Note: the PDK is modified. The flow below ran on IHP SG13G2 with a modified .lib file, in which the cells' delays, pin capacitances and power were randomly rescaled. The results are therefore not those of the original IHP SG13G2. The other PDK files (.lef, .gds, wire RC) are unchanged.

===== config.mk =====
export PLATFORM = ihp-sg13g2
export DESIGN_NAME = divider_seq
export DESIGN_NICKNAME = d
export VERILOG_FILES = /design/src/rtl/divider_seq.sv
export SDC_FILE = /design/constraint.sdc
export NUM_CORES = 1
export LEC_CHECK = 0
export ABC_AREA = 1
export BUFFER_PORTS_ARGS = -buffer_cell sg13g2_buf_2
export CORE_ASPECT_RATIO = 1.25
export CORE_MARGIN = 20
export CORE_UTILIZATION = 38
export CTS_BUF_LIST = sg13g2_buf_8 sg13g2_buf_16
export DETAILED_ROUTE_END_ITERATION = 7
export LIB_FILES = /design/modified/sg13g2_stdcell_typ_1p20V_25C.lib
export RECOVER_POWER = 25
export SYNTH_ARGS = -nofsm -noshare
export SYNTH_HDL_FRONTEND = slang
export SYNTH_SLANG_ARGS = --single-unit
export TNS_END_PERCENT = 50

===== constraint.sdc =====
create_clock -name clk -period 2.1 [get_ports clk]
set_clock_uncertainty 0.05 [all_clocks]
set_input_delay 0.42 -clock clk [delete_from_list [all_inputs] [get_ports clk]]
set_output_delay 0.42 -clock clk [all_outputs]
set_load 0.1 [all_outputs]

===== src/rtl/divider_seq.sv =====
// Iterative restoring divider: one quotient bit per clock behind start/busy/done.
// Define DIVIDER_SIGNED_EN for two's-complement operands (truncating division).
module divider_seq #(
  parameter int WIDTH = 16
) (
  input  logic             clk,
  input  logic             rst,
  input  logic             start,
  input  logic [WIDTH-1:0] ina,
  input  logic [WIDTH-1:0] inb,
  output logic             busy,
  output logic             done,
  output logic [WIDTH-1:0] quot,
  output logic [WIDTH-1:0] rem,
  output logic             div_by_zero
);

  localparam int CW = (WIDTH > 2) ? $clog2(WIDTH) : 1;

  typedef enum logic [1:0] {IDLE, RUN, FIN} state_t;

  state_t         state, state_nxt;
  logic [WIDTH-1:0] qreg, prem, dvs;
  logic [CW-1:0]    cnt;

  logic             accept, zero_div, last;
  logic [WIDTH-1:0] mag_a, mag_b;
  logic [WIDTH:0]   cand, trial;
  logic             pos;
  logic [WIDTH-1:0] nprem, nq, res_q, res_r;

  assign accept   = start && (state != RUN);
  assign zero_div = (inb == '0);
  assign last     = (cnt == CW'(WIDTH-1));

`ifdef DIVIDER_SIGNED_EN
  logic neg_q, neg_r;
  // Magnitudes feed the unsigned core; the most-negative value maps to 2^(WIDTH-1).
  assign mag_a = ina[WIDTH-1] ? -ina : ina;
  assign mag_b = inb[WIDTH-1] ? -inb : inb;
  assign res_q = neg_q ? -nq : nq;
  assign res_r = neg_r ? -nprem : nprem;
`else
  assign mag_a = ina;
  assign mag_b = inb;
  assign res_q = nq;
  assign res_r = nprem;
`endif

  // One restoring step; the trial difference's MSB is its sign.
  assign cand  = {prem, qreg[WIDTH-1]};
  assign trial = cand - {1'b0, dvs};
  assign pos   = ~trial[WIDTH];
  assign nprem = pos ? trial[WIDTH-1:0] : cand[WIDTH-1:0];
  assign nq    = {qreg[WIDTH-2:0], pos};

  always_ff @(posedge clk) begin
    if (rst) state <= IDLE;
    else     state <= state_nxt;
  end

  always_comb begin
    state_nxt = state;
    case (state)
      IDLE, FIN: begin
        if (accept) state_nxt = zero_div ? FIN : RUN;
        else        state_nxt = IDLE;
      end
      RUN:     if (last) state_nxt = FIN;
      default: state_nxt = IDLE;
    endcase
  end

  always_comb begin
    busy = (state == RUN);
    done = (state == FIN);
  end

  always_ff @(posedge clk) begin
    if (rst) begin
      qreg        <= '0;
      prem        <= '0;
      dvs         <= '0;
      cnt         <= '0;
      quot        <= '0;
      rem         <= '0;
      div_by_zero <= 1'b0;
`ifdef DIVIDER_SIGNED_EN
      neg_q       <= 1'b0;
      neg_r       <= 1'b0;
`endif
    end else if (accept) begin
      if (zero_div) begin
        quot        <= '1;
        rem         <= ina;
        div_by_zero <= 1'b1;
      end else begin
        qreg <= mag_a;
        dvs  <= mag_b;
        prem <= '0;
        cnt  <= '0;
`ifdef DIVIDER_SIGNED_EN
        neg_q <= ina[WIDTH-1] ^ inb[WIDTH-1];
        neg_r <= ina[WIDTH-1];
`endif
      end
    end else if (state == RUN) begin
      qreg <= nq;
      prem <= nprem;
      cnt  <= cnt + CW'(1);
      if (last) begin
        quot        <= res_q;
        rem         <= res_r;
        div_by_zero <= 1'b0;
      end
    end
  end

endmodule

===== ihp-sg13g2_excerpts/config.mk =====
# From ihp-sg13g2/config.mk (excerpt)
# A value set with ?= is a default, which the design's own settings replace.
export DONT_USE_CELLS += \
sg13g2_lgcp_1 \
sg13g2_sighold \
sg13g2_slgcp_1 \
sg13g2_dfrbp_2
export IO_PLACER_V ?= Metal2
export IO_PLACER_H ?= Metal3
export CORE_MARGIN ?= 17.5
export PLACE_DENSITY ?= 0.65
export MIN_ROUTING_LAYER    ?= Metal2
export MAX_ROUTING_LAYER    ?= Metal5

===== ihp-sg13g2_excerpts/tech.lef =====
# From ihp-sg13g2/lef/sg13g2_tech.lef (excerpt)
LAYER Metal2
  TYPE ROUTING ;
  DIRECTION VERTICAL ;
  PITCH 0.48 ;
  WIDTH 0.20 ;
END Metal2
LAYER Metal3
  TYPE ROUTING ;
  DIRECTION HORIZONTAL ;
  PITCH 0.42 ;
  WIDTH 0.20 ;
END Metal3
LAYER Metal4
  TYPE ROUTING ;
  DIRECTION VERTICAL ;
  PITCH 0.48 ;
  WIDTH 0.20 ;
END Metal4
LAYER Metal5
  TYPE ROUTING ;
  DIRECTION HORIZONTAL ;
  PITCH 0.42 ;
  WIDTH 0.20 ;
END Metal5
# From ihp-sg13g2/lef/sg13g2_stdcell.lef (excerpt)
SITE CoreSite
  CLASS CORE ;
  SIZE 0.48 BY 3.78 ;
END CoreSite

===== ihp-sg13g2_excerpts/setRC.tcl =====
# From ihp-sg13g2/setRC.tcl (excerpt)
# Resistance in kohm and capacitance in pF, per um of wire. Final timing uses extracted values instead.
set_layer_rc -layer Metal2 -resistance 2.53519E-03 -capacitance 1.69121E-04
set_layer_rc -layer Metal3 -resistance 1.54329E-03 -capacitance 1.82832E-04
set_layer_rc -layer Metal4 -resistance 6.31424E-04 -capacitance 1.66454E-04
set_layer_rc -layer Metal5 -resistance 6.84051E-04 -capacitance 8.57431E-05
set_wire_rc -signal -resistance 2.07259E-03 -capacitance 1.73072E-04
set_wire_rc -clock -resistance 2.48603E-03 -capacitance 1.44812E-04

===== ihp-sg13g2_excerpts/modified/cells.lib =====
/* modified .lib: these are not the original PDK's values */
/* An excerpt, not the whole library; the values are the modified ones that the flow read. Cells:
   for some kinds of gate, the type with the most instances after synthesis. It also covers part of
   the worst setup path after layout. Delay tables are given for some arcs of that path, cut to the
   rows and columns near its slews and loads. The other tables are samples, cut to their first index
   points. Other cells, attributes and tables are omitted. */
/* /design/modified/sg13g2_stdcell_typ_1p20V_25C.lib (modified) */
library (sg13g2_stdcell_typ_1p20V_25C) {
  delay_model : table_lookup;
  capacitive_load_unit (1,pf);
  leakage_power_unit : "1pW";
  time_unit : "1ns";
  voltage_unit : "1V";
  nom_voltage : 1.2;
  power_lut_template (POWER_7x7ds1) {
    variable_1 : input_transition_time;
    variable_2 : total_output_net_capacitance;
  }
  lu_table_template (TIMING_DELAY_7x7ds1) {
    variable_1 : input_net_transition;
    variable_2 : total_output_net_capacitance;
  }
  power_lut_template (passive_POWER_7x1ds1) {
    variable_1 : input_transition_time;
  }
  cell (sg13g2_a21oi_1) {
    area : 9.072;
    cell_leakage_power : 298.785;
    pin (Y) {
      direction : "output";
      function : "!((A1*A2)+B1)";
      timing () {
        related_pin : "A1";
        timing_sense : negative_unate;
        timing_type : combinational;
        cell_rise (TIMING_DELAY_7x7ds1) {
          index_1 ("0.174, 0.3294, 0.6408");
          index_2 ("0.001, 0.0234");
          values ( \
            "0.0797977, 0.219376", \
            "0.0959017, 0.263653", \
            "0.113488, 0.333743" \
          );
        }
      }
      internal_power () {
        related_pin : "B1";
        rise_power (POWER_7x7ds1) {
          index_1 ("0.0186, 0.0966");
          index_2 ("0.001, 0.0234");
          values ( \
            "0.00196225, 0.00235377", \
            "0.00191024, 0.00213601" \
          );
        }
      }
    }
    pin (A1) {
      direction : "input";
      capacitance : 0.0036167;
    }
    pin (A2) {
      direction : "input";
      capacitance : 0.00365939;
    }
    pin (B1) {
      direction : "input";
      capacitance : 0.00345395;
    }
  }
  cell (sg13g2_and2_1) {
    area : 9.072;
    cell_leakage_power : 349.529;
    pin (X) {
      direction : "output";
      function : "(A*B)";
      timing () {
        related_pin : "A";
        timing_sense : positive_unate;
        timing_type : combinational;
        cell_rise (TIMING_DELAY_7x7ds1) {
          index_1 ("0.0186, 0.0966, 0.174");
          index_2 ("0.001, 0.0234");
          values ( \
            "0.0848608, 0.172905", \
            "0.126064, 0.215354", \
            "0.153102, 0.24345" \
          );
        }
      }
    }
    pin (A) {
      direction : "input";
      capacitance : 0.00246628;
    }
    pin (B) {
      direction : "input";
      capacitance : 0.00246004;
    }
  }
  cell (sg13g2_buf_1) {
    area : 7.2576;
    cell_leakage_power : 247.11;
    pin (X) {
      direction : "output";
      function : "A";
      timing () {
        related_pin : "A";
        timing_sense : positive_unate;
        timing_type : combinational;
        cell_rise (TIMING_DELAY_7x7ds1) {
          index_1 ("0.0186, 0.0966, 0.174");
          index_2 ("0.001, 0.0234");
          values ( \
            "0.0879706, 0.204108", \
            "0.146865, 0.264134", \
            "0.183705, 0.302279" \
          );
        }
      }
    }
    pin (A) {
      direction : "input";
      capacitance : 0.00185598;
    }
  }
  cell (sg13g2_dfrbpq_1) {
    area : 48.9888;
    cell_leakage_power : 658.566;
    pin (Q) {
      direction : "output";
      function : "IQ";
    }
    pin (CLK) {
      direction : "input";
      capacitance : 0.0034344;
      internal_power () {
        rise_power (passive_POWER_7x1ds1) {
          index_1 ("0.0186, 0.0966, 0.174");
          values ( \
            "0.00961072, 0.00927463, 0.0092976" \
          );
        }
      }
    }
    pin (D) {
      direction : "input";
      capacitance : 0.00176033;
    }
    pin (RESET_B) {
      direction : "input";
      capacitance : 0.00630746;
    }
    ff (IQ,IQN) {
      clear : "RESET_B'";
      clocked_on : "CLK";
      next_state : "D";
    }
  }
  cell (sg13g2_dfrbpq_2) {
    area : 50.8032;
    pin (Q) {
      direction : "output";
      function : "IQ";
      timing () {
        related_pin : "CLK";
        timing_sense : non_unate;
        timing_type : rising_edge;
        cell_rise (TIMING_DELAY_7x7ds1) {
          index_1 ("0.0186, 0.0966");
          index_2 ("0.001, 0.0468, 0.078");
          values ( \
            "0.222747, 0.318196, 0.376129", \
            "0.272687, 0.368124, 0.426014" \
          );
        }
      }
    }
    pin (CLK) {
      direction : "input";
      capacitance : 0.00344603;
    }
    pin (D) {
      direction : "input";
      capacitance : 0.00176487;
    }
    pin (RESET_B) {
      direction : "input";
      capacitance : 0.00636209;
    }
    ff (IQ,IQN) {
      clear : "RESET_B'";
      clocked_on : "CLK";
      next_state : "D";
    }
  }
  cell (sg13g2_inv_1) {
    area : 5.4432;
    cell_leakage_power : 82.5342;
    pin (Y) {
      direction : "output";
      function : "!(A)";
    }
    pin (A) {
      direction : "input";
      capacitance : 0.00260938;
    }
  }
  cell (sg13g2_inv_2) {
    area : 7.2576;
    pin (Y) {
      direction : "output";
      function : "!(A)";
      timing () {
        related_pin : "A";
        timing_sense : negative_unate;
        timing_type : combinational;
        cell_rise (TIMING_DELAY_7x7ds1) {
          index_1 ("0.0186, 0.0966, 0.174");
          index_2 ("0.001, 0.0468");
          values ( \
            "0.0209217, 0.0986335", \
            "0.0393863, 0.148258", \
            "0.048352, 0.187323" \
          );
        }
      }
    }
    pin (A) {
      direction : "input";
      capacitance : 0.00516414;
    }
  }
  cell (sg13g2_mux2_1) {
    area : 18.144;
    cell_leakage_power : 386.752;
    pin (X) {
      direction : "output";
      function : "(!S*A0)+(S*A1)";
      timing () {
        related_pin : "A0";
        timing_sense : positive_unate;
        timing_type : combinational;
        cell_rise (TIMING_DELAY_7x7ds1) {
          index_1 ("0.0186, 0.0966, 0.174");
          index_2 ("0.001, 0.0234");
          values ( \
            "0.0839835, 0.159055", \
            "0.121735, 0.19716", \
            "0.147425, 0.2238" \
          );
        }
      }
    }
    pin (A0) {
      direction : "input";
      capacitance : 0.00278055;
    }
    pin (A1) {
      direction : "input";
      capacitance : 0.00288461;
    }
    pin (S) {
      direction : "input";
      capacitance : 0.00505031;
    }
  }
  cell (sg13g2_nand2_1) {
    area : 7.2576;
    cell_leakage_power : 126.743;
    pin (Y) {
      direction : "output";
      function : "!(A*B)";
      timing () {
        related_pin : "A";
        timing_sense : negative_unate;
        timing_type : combinational;
        cell_rise (TIMING_DELAY_7x7ds1) {
          index_1 ("0.0186, 0.0966");
          index_2 ("0.001, 0.0234, 0.039");
          values ( \
            "0.0236267, 0.0903347, 0.1353", \
            "0.0454538, 0.134694, 0.181263" \
          );
        }
      }
    }
    pin (A) {
      direction : "input";
      capacitance : 0.00265506;
    }
    pin (B) {
      direction : "input";
      capacitance : 0.00273987;
    }
  }
  cell (sg13g2_nor2b_1) {
    area : 9.072;
    cell_leakage_power : 239.675;
    pin (Y) {
      direction : "output";
      function : "!(A+!B_N)";
      timing () {
        related_pin : "A";
        timing_sense : negative_unate;
        timing_type : combinational;
        cell_rise (TIMING_DELAY_7x7ds1) {
          index_1 ("0.0186, 0.0966");
          index_2 ("0.001, 0.0234, 0.039");
          values ( \
            "0.0575749, 0.273983, 0.420957", \
            "0.0949542, 0.331477, 0.478638" \
          );
        }
      }
    }
    pin (A) {
      direction : "input";
      capacitance : 0.00245572;
    }
    pin (B_N) {
      direction : "input";
      capacitance : 0.00190338;
    }
  }
  cell (sg13g2_o21ai_1) {
    area : 9.072;
    cell_leakage_power : 191.226;
    pin (Y) {
      direction : "output";
      function : "!((A1+A2)*B1)";
      timing () {
        related_pin : "A1";
        timing_sense : negative_unate;
        timing_type : combinational;
        cell_rise (TIMING_DELAY_7x7ds1) {
          index_1 ("0.0186, 0.0966");
          index_2 ("0.001, 0.0234");
          values ( \
            "0.0761993, 0.254935", \
            "0.108697, 0.291876" \
          );
        }
      }
      internal_power () {
        related_pin : "B1";
        rise_power (POWER_7x7ds1) {
          index_1 ("0.0186, 0.0966");
          index_2 ("0.001, 0.0234");
          values ( \
            "0.00172614, 0.00224959", \
            "0.00156982, 0.00200902" \
          );
        }
      }
    }
    pin (A1) {
      direction : "input";
      capacitance : 0.00313554;
    }
    pin (A2) {
      direction : "input";
      capacitance : 0.00310676;
    }
    pin (B1) {
      direction : "input";
      capacitance : 0.00298496;
    }
  }
  cell (sg13g2_tiehi) {
    area : 7.2576;
    cell_leakage_power : 109.745;
    pin (L_HI) {
      direction : "output";
      function : "1";
    }
  }
  cell (sg13g2_xnor2_1) {
    area : 14.5152;
    cell_leakage_power : 399.272;
    pin (Y) {
      direction : "output";
      function : "!(A^B)";
      timing () {
        related_pin : "A";
        timing_sense : non_unate;
        timing_type : combinational;
        cell_rise (TIMING_DELAY_7x7ds1) {
          index_1 ("0.0186, 0.0966, 0.174");
          index_2 ("0.001, 0.0234");
          values ( \
            "0.0522203, 0.178958", \
            "0.0786603, 0.20984", \
            "0.0950853, 0.236512" \
          );
        }
      }
    }
    pin (A) {
      direction : "input";
      capacitance : 0.00466609;
    }
    pin (B) {
      direction : "input";
      capacitance : 0.0042233;
    }
  }
}

(results with the modified .lib)
# After elaboration in Yosys (flattened, before gate mapping)

Cells that the tools add are included.

Word-level logic and storage cells: 54
RAM bits: 0
Memories: 0
Register bits: 87
Latch bits: 0
Memory bits (read-only): 0
Input port bits: 35
Output and inout bits: 35

Shift operators: 0
Reductions and logical operators: 9
Bitwise gates (word level): 2
Magnitude comparators: 0
Eq/ne operators: 7
Divide/modulo/power cells: 0
$add $sub $neg: 2
$mul: 0
Multiplexer cells: 26

Operator list:

| kind                | count |
|---|---|
| $mux 16             | 15 |
| $sub 17x16->17      | 1 |
| $logic_not 16->1    | 1 |
| $mux 4              | 3 |
| $mux 2              | 3 |
| $ne 2x1->1 const B  | 3 |
| $add 4x1->4 const B | 1 |
| $eq 4x4->1 const B  | 1 |
| $mux 1              | 4 |
| $pmux 2 s2          | 1 |
| $reduce_and 2->1    | 2 |
| $reduce_bool 2->1   | 2 |
| $reduce_and 3->1    | 1 |
| $eq 2x1->1 const B  | 1 |
| $eq 2x2->1 const B  | 1 |
| $logic_not 2->1     | 1 |
| $ne 2x2->1 const B  | 1 |
| $not 1->1           | 2 |
| $reduce_or 2->1     | 1 |
| $logic_and 1x1->1   | 1 |

# Logic depth before layout (Yosys ltp)

Depth after elaboration: 5
Mapped depth: 28
Depth with buffers taken out: 27

# Least setup slack after synthesis

No wires, ideal clock.

Kind: flip-flop to flip-flop
From: register prem[0]
To: register rem[7]
Cell stages (with the launch flop): 26
Period minus slack after synthesis: 2.180 ns
Arrival time: 1.978 ns
Library setup time: 0.153 ns
Data required time: 1.897 ns
Setup slack: -0.080 ns
Path buffers: 1
Path through: dfrbpq_1 inv_2 nand2_2 a21oi_2 inv_2 nand2_2 nand3_1 nand3_1 nand2_2 nand3_1 nand2_2 nand3_1 nand2_2 nand3_1 nand2_2 nand2_2 nand2_2 nand3_1 nand2_2 nand3_1 a21oi_2 buf_16 nand2_2 nand3_1 nand2b_2 inv_2

Word-level cells in the longest chain between the ends: 5

Ends and longest elaborated chain:

| element                | RTL line | RTL |
|---|---|---|
| start, declared        | 23       | `logic [WIDTH-1:0] qreg, prem, dvs;` |
| start signal, assigned | 109      | `prem <= nprem;` |
| $sub 17x16->17         | 52       | `assign trial = cand - {1'b0, dvs};` |
| $mux 16                | 54       | `assign nprem = pos ? trial[WIDTH-1:0] : cand[WIDTH-1:0];` |
| $mux 16                | 111      | `if (last) begin` |
| $mux 16                | 107      | `end else if (state == RUN) begin` |
| $mux 16                | 92       | `end else if (accept) begin` |
| end signal, assigned   | 95       | `rem <= ina;` |
| end signal, assigned   | 113      | `rem <= res_r;` |
| end, declared          | 14       | `output logic [WIDTH-1:0] rem,` |

Every way passes these cells. The select of a mux whose other input is x is not followed.
A chain may end at the register's enable or synchronous reset.

# Final worst setup path

From: register prem[0]
To: register prem[0]

Word-level cells in the longest chain between the ends: 4

Ends and longest elaborated chain:

| element        | RTL line |
|---|---|
| $sub 17x16->17 | 52 |
| $mux 16        | 54 |
| $mux 16        | 107 |
| $mux 16        | 92 |

Every way passes these cells. The select of a mux whose other input is x is not followed.

# The excerpt's cells in the synthesized netlist

Instances and area:

| cell type        | count | area of all instances (um^2) |
|---|---|---|
| inv_1            | 103   | 560.6 |
| o21ai_1          | 90    | 816.5 |
| dfrbpq_1         | 87    | 4262.0 |
| nand2_1          | 76    | 551.6 |
| a21oi_1          | 68    | 616.9 |
| inv_2            | 22    | 159.7 |
| nor2b_1          | 20    | 181.4 |
| buf_1            | 17    | 123.4 |
| and2_1           | 10    | 90.7 |
| xnor2_1          | 7     | 101.6 |
| mux2_1           | 1     | 18.1 |
| tiehi            | 1     | 7.3 |
| other types (15) | 169   | 1936.0 |
| all cells        | 671   | 9425.8 |

# Cell delays on the worst setup path of the routed design

Loads are pin plus wire capacitance. Wire resistance can move a delay away from a plain table lookup.

Kind: flip-flop to flip-flop
Clock arrival at the launching flip-flop: 0.5371 ns

Arcs:

| cell type        | arc      | transitions  | wire delay to the input (ns) | input transition (ns) | load capacitance (pF) | cell delay (ns) |
|---|---|---|---|---|---|---|
| dfrbpq_2         | CLK -> Q | rise -> rise | 0.0000                       | 0.0602                | 0.0204                | 0.2896 |
| inv_2            | A -> Y   | rise -> fall | 0.0005                       | 0.0713                | 0.0055                | 0.0422 |
| nand2_2          | A -> Y   | fall -> rise | 0.0000                       | 0.0273                | 0.0105                | 0.0382 |
| a21oi_2          | A2 -> Y  | rise -> fall | 0.0001                       | 0.0410                | 0.0092                | 0.0613 |
| inv_2            | A -> Y   | fall -> rise | 0.0001                       | 0.0446                | 0.0060                | 0.0367 |
| nand2_2          | A -> Y   | rise -> fall | 0.0000                       | 0.0281                | 0.0071                | 0.0458 |
| nand3_1          | A -> Y   | fall -> rise | 0.0001                       | 0.0425                | 0.0062                | 0.0510 |
| nand3_1          | A -> Y   | rise -> fall | 0.0001                       | 0.0516                | 0.0080                | 0.1024 |
| nand2_2          | A -> Y   | fall -> rise | 0.0001                       | 0.0938                | 0.0081                | 0.0542 |
| nand3_1          | A -> Y   | rise -> fall | 0.0001                       | 0.0417                | 0.0101                | 0.1126 |
| nand2_2          | A -> Y   | fall -> rise | 0.0002                       | 0.1097                | 0.0080                | 0.0572 |
| nand3_1          | A -> Y   | rise -> fall | 0.0001                       | 0.0443                | 0.0083                | 0.1019 |
| [... 2 more ...] | -        | -            | -                            | -                     | -                     | - |
| nand2_2          | A -> Y   | fall -> rise | 0.0001                       | 0.0971                | 0.0096                | 0.0582 |
| nand2_2          | A -> Y   | rise -> fall | 0.0001                       | 0.0448                | 0.0059                | 0.0481 |
| nand2_2          | A -> Y   | fall -> rise | 0.0000                       | 0.0367                | 0.0096                | 0.0398 |
| nand3_1          | A -> Y   | rise -> fall | 0.0001                       | 0.0356                | 0.0106                | 0.1134 |
| nand2_2          | A -> Y   | fall -> rise | 0.0001                       | 0.1139                | 0.0073                | 0.0563 |
| nand3_1          | A -> Y   | rise -> fall | 0.0001                       | 0.0438                | 0.0160                | 0.1514 |
| nand2_2          | A -> Y   | fall -> rise | 0.0002                       | 0.1577                | 0.0276                | 0.1140 |
| buf_1            | A -> X   | rise -> rise | 0.0002                       | 0.0940                | 0.0044                | 0.1628 |
| nand2_1          | A -> Y   | rise -> fall | 0.0000                       | 0.0536                | 0.0030                | 0.0516 |
| nand2_1          | A -> Y   | fall -> rise | 0.0000                       | 0.0450                | 0.0037                | 0.0400 |
| nand3_1          | B -> Y   | rise -> fall | 0.0000                       | 0.0364                | 0.0204                | 0.1850 |
| a21oi_1          | A1 -> Y  | fall -> rise | 0.0003                       | 0.2122                | 0.0033                | 0.0987 |

Arrival time: 2.8112 ns
Data required time: 2.4276 ns
Setup slack: -0.3837 ns

(results with the modified .lib)
==> parameters.txt <==
Parameter                              Value

Outcome
  Outcome ... finished with violations
  Failing checks ... fanout limit, setup timing

Detailed routing
  Number of nets with antenna violations after detailed routing ... 0
  Vias post-DR ... 4783
  Length of routed wiring on Metal2 ... 10400 microns
  Vias per Instance ... 4.89
  WL per Instance ... 19.4 microns
  Total wire length after detailed routing ... 19000 microns
  Routed wire length on Metal3 ... 8120 microns
  First DRT Iteration DRCs ... 191
  DRC viols ... 0
  Metal4 layer wire length in the routed design ... 444 microns
  Number of optimization iterations in the first detailed-route pass ... 4

GRT
  Maximum number of pins on one net before global-route repair ... 17
  Via count of the first global-routing pass ... 4908
  Initial antenna violation count ... 0
  GRT Residual Overflow ... 0
  Total GRT Usage ... 0.0676
  First-pass GRT wire length ... 30500 microns

Worst hold path
  Launch instance of the worst min-delay path ... rst
  Number of cells traversed by the worst hold path ... 2
  Hold Crit Endpoint ... state[0]
  Min-Delay Path Class ... input port to register

Power and ir drop
  Switching power of the nets ... 0.00113 W
  Proportion of power drawn by combinational gates ... 0.193
  Total chip power ... 0.00496 W
  Clock network fraction of design power ... 0.385
  Fraction of power spent switching nets ... 0.228
  Maximum ir drop on the vdd rail ... 12500 uV
  PwrDens ... 404 nW/um^2
  Part of the total power dissipated in sequential elements ... 0.422
  Leakage component of the power ... 1460 nW
  Internal power ... 0.00383 W

STA
  Slew Limit Headroom ... 0.702
  Fin crit share ... 1.18
  Worst-case setup margin in the final layout ... -0.384 ns
  Pins Over Slew Limit ... 0
  Final critical-path required period ... 2.48 ns
  Final setup violation count ... 34
  Maximum clock frequency ... 403 MHz
  Summed negative setup slack over all endpoints ... -9.85 ns
  Unrepaired setup endpoints after global routing ... true
  Number of hold-slack violations in the final timing report ... 0
  Worst hold margin ... 0.123 ns
  Number of max-fanout violations in the final report ... 1
  Slew at the pin with the worst max-slew slack ... 0.748 ns

Place
  # port buffers ... 69
  HPWL after detailed placement ... 15200 microns
  Placed instance count ... 930
  Final weighted congestion in routability-driven placement ... 0.536

Critical path
  Endpoint of the worst register-to-register path ... prem[0]
  Worst setup path class ... register to register
  Worst EP required ... 2.43 ns
  Maximum net fanout on the critical path ... 3
  Slowest stage cell, crit path ... sg13g2_dfrbpq_2
  Count of cells along the worst register-to-register path ... 25
  Crit path top cell by count ... sg13g2_nand2_2
  Worst path arrival time ... 2.81 ns
  Kind of end point of the critical path ... register
  Crit path launch type ... register
  Origin of the critical flop-to-flop path ... prem[0]
  Worst reg2reg setup slack ... -0.38 ns
  Maximum single-stage delay on the critical path ... 0.29 ns

Yosys
  Area share of the largest cell type after synthesis ... 0.452
  Ranking of synthesized cells by area ... sg13g2_dfrbpq_1 (45%), sg13g2_o21ai_1 (8.7%), sg13g2_a21oi_1 (6.5%), sg13g2_nand3_1 (6.2%), sg13g2_inv_1 (5.9%)
  Fraction of the yosys area taken by sequential cells ... 0.452
  Number of synthesized register bits ... 87
  Warnings, synthesis ... 1
  Synthesized instance count ... 671
  Number of unique standard cell types used by synthesis ... 27
  Mean instance size in the synthesized netlist ... 14.0 sq um
  Total standard cell area after synthesis ... 9430 sq um
  Top cell type by total area after synthesis ... sg13g2_dfrbpq_1

Clocking
  Number of clock buffers inserted by TritonCTS ... 17
  Hold buffer count at CTS ... 0
  Clock tree from TritonCTS ... done
  Depth of the CTS H-tree ... 4
  Clock sink count ... 87
  CTS Root Buffer Type ... sg13g2_buf_8
  Worst-Skew Late Latency ... 0.54 ns
  Clock-pin slew on the worst setup and hold paths ... 0.06 ns
  Deepest clock path buffer count ... 2

Layout
  Ratio of cells with drive above 1 in the final layout ... 0.189
  Synthesis-to-layout area growth ... 30.1%
  Count of nets after finishing ... 1002
  Highest-count cells in the layout ignoring fill and taps ... sg13g2_buf_1 (134), sg13g2_inv_1 (116), sg13g2_o21ai_1 (90), sg13g2_tiehi (87)
  Most common cell after layout, fill and taps aside ... sg13g2_buf_1
  Non-filler cells in the finished layout ... 979
  Count of antenna diodes in the layout ... 0

Floorplan
  Total die area ... 39100 sq um
  Starting density of the core ... 0.394
  Core Footprint ... 23900 sq um
  Number of tap cells inserted ... 0
  Number of placement rows ... 45
  Height of the die ... 216 microns
  Die outline width ... 181 microns
  Ports placed on the boundary ... 70

Flow run
  Max Cap Violations ... 0
through the flow:
stage | setup WS [ns] | area [sq um] | util
3_3_place_gp | -0.588 | 11200 | 0.468
2_1_floorplan | -0.0410 | 10100 | -
5_1_grt | -0.690 | 12300 | 0.512
4_1_cts | -0.348 | 12200 | 0.508
6_report | -0.384 | 12300 | 0.512
3_5_place_dp | -0.588 | 11200 | 0.468
sequential cells by signal, summed over array words and instances (netlist names):
register,flops
qreg,16
cnt,4
rem,16
state,2
prem,16
div_by_zero,1
dvs,16
quot,16
worst max-delay path by stage:
stage / from / end / slack [ns] / cells after the start
finish: prem[0] / prem[0] / -0.38 / 25
global route: prem[0] / rem[0] / -0.69 / 25
CTS: prem[0] / prem[7] / -0.35 / 26
detailed placement: inb[0] / rem[3] / -0.59 / 12
global placement: inb[0] / qreg[11] / -0.59 / 11
floorplan: dvs[1] / rem[7] / -0.04 / 26
logic make-up after synthesis:
kind of cell,after synthesis,share of synthesized area
DFF,87,0.452
muxes,1,0.00192
xor gates and xnor gates,10,0.0154
AOI/OAI and AO/OA,161,0.156
and+or+nand+nor,250,0.238
other,1,0.000770
buffers and inverters,161,0.136
power groups by stage:
stage | Clock [W] | Sequential (W) | Combinational (W)
2_1_floorplan | 0 | 0.00211 | 0.000595
3_3_place_gp | 0 | 0.00213 | 0.000817
3_5_place_dp | 0 | 0.00213 | 0.000824
4_1_cts | 0.00194 | 0.00209 | 0.000905
5_1_grt | 0.00202 | 0.00210 | 0.00107
6_report | 0.00191 | 0.00209 | 0.000959
worst max-delay path, delay by kind of cell (launching register included):
kind / cells / cell delay, ns
simple gates: 20 / 1.57
flops: 1 / 0.29
buf+inv: 3 / 0.24
compound gates: 2 / 0.16
synthesized netlist by cell type:
| library cell | count |
|---|---|
| sg13g2_mux2_1 | 1 |
| sg13g2_nor2b_1 | 20 |
| sg13g2_inv_4 | 3 |
| sg13g2_nand2_1 | 76 |
| sg13g2_nand2b_2 | 9 |
| sg13g2_inv_2 | 22 |
| sg13g2_xnor2_1 | 7 |
| sg13g2_inv_1 | 103 |
| sg13g2_a21oi_1 | 68 |
| sg13g2_buf_1 | 17 |
| sg13g2_tiehi | 1 |
| sg13g2_dfrbpq_1 | 87 |
| sg13g2_nand3_1 | 64 |
| sg13g2_buf_4 | 2 |
| sg13g2_and2_1 | 10 |
| sg13g2_nor4_1 | 5 |
| sg13g2_nand2_2 | 32 |
| sg13g2_xor2_1 | 3 |
| sg13g2_nor2_1 | 5 |
| sg13g2_nor3_1 | 1 |
| sg13g2_buf_8 | 12 |
| sg13g2_buf_16 | 2 |
| sg13g2_a21o_1 | 1 |
| sg13g2_nand4_1 | 1 |
| sg13g2_o21ai_1 | 90 |
| sg13g2_a21oi_2 | 2 |
| sg13g2_nand2b_1 | 27 |
layout make-up:
| type | instances | area [sq um] |
|---|---|---|
| repair buffers | 224 | 1870 |
| multi-input cells | 422 | 3910 |
| inverters | 128 | 762 |
| tie cells | 87 | 631 |
| clock inverters | 14 | 76.2 |
| flip-flops and latches | 87 | 4270 |
| fillers | 1471 | 11700 |
| clock buffers | 17 | 749 |
metal layers:
metal,global-route usage,share of wire,vias up
Metal4,0,0.023,0
Metal2,0.174,0.55,1999
Metal5,0,0,-
Metal3,0.104,0.43,65
Metal1,-,-,2719
repair_timing:
item,CTS,global route
setup endpoints to repair,35,70
hold endpoints to repair,0,0
pin swaps,5,4
setup buffers,13,6
resized for setup,5,13
(Power assumes the default switching activity.)
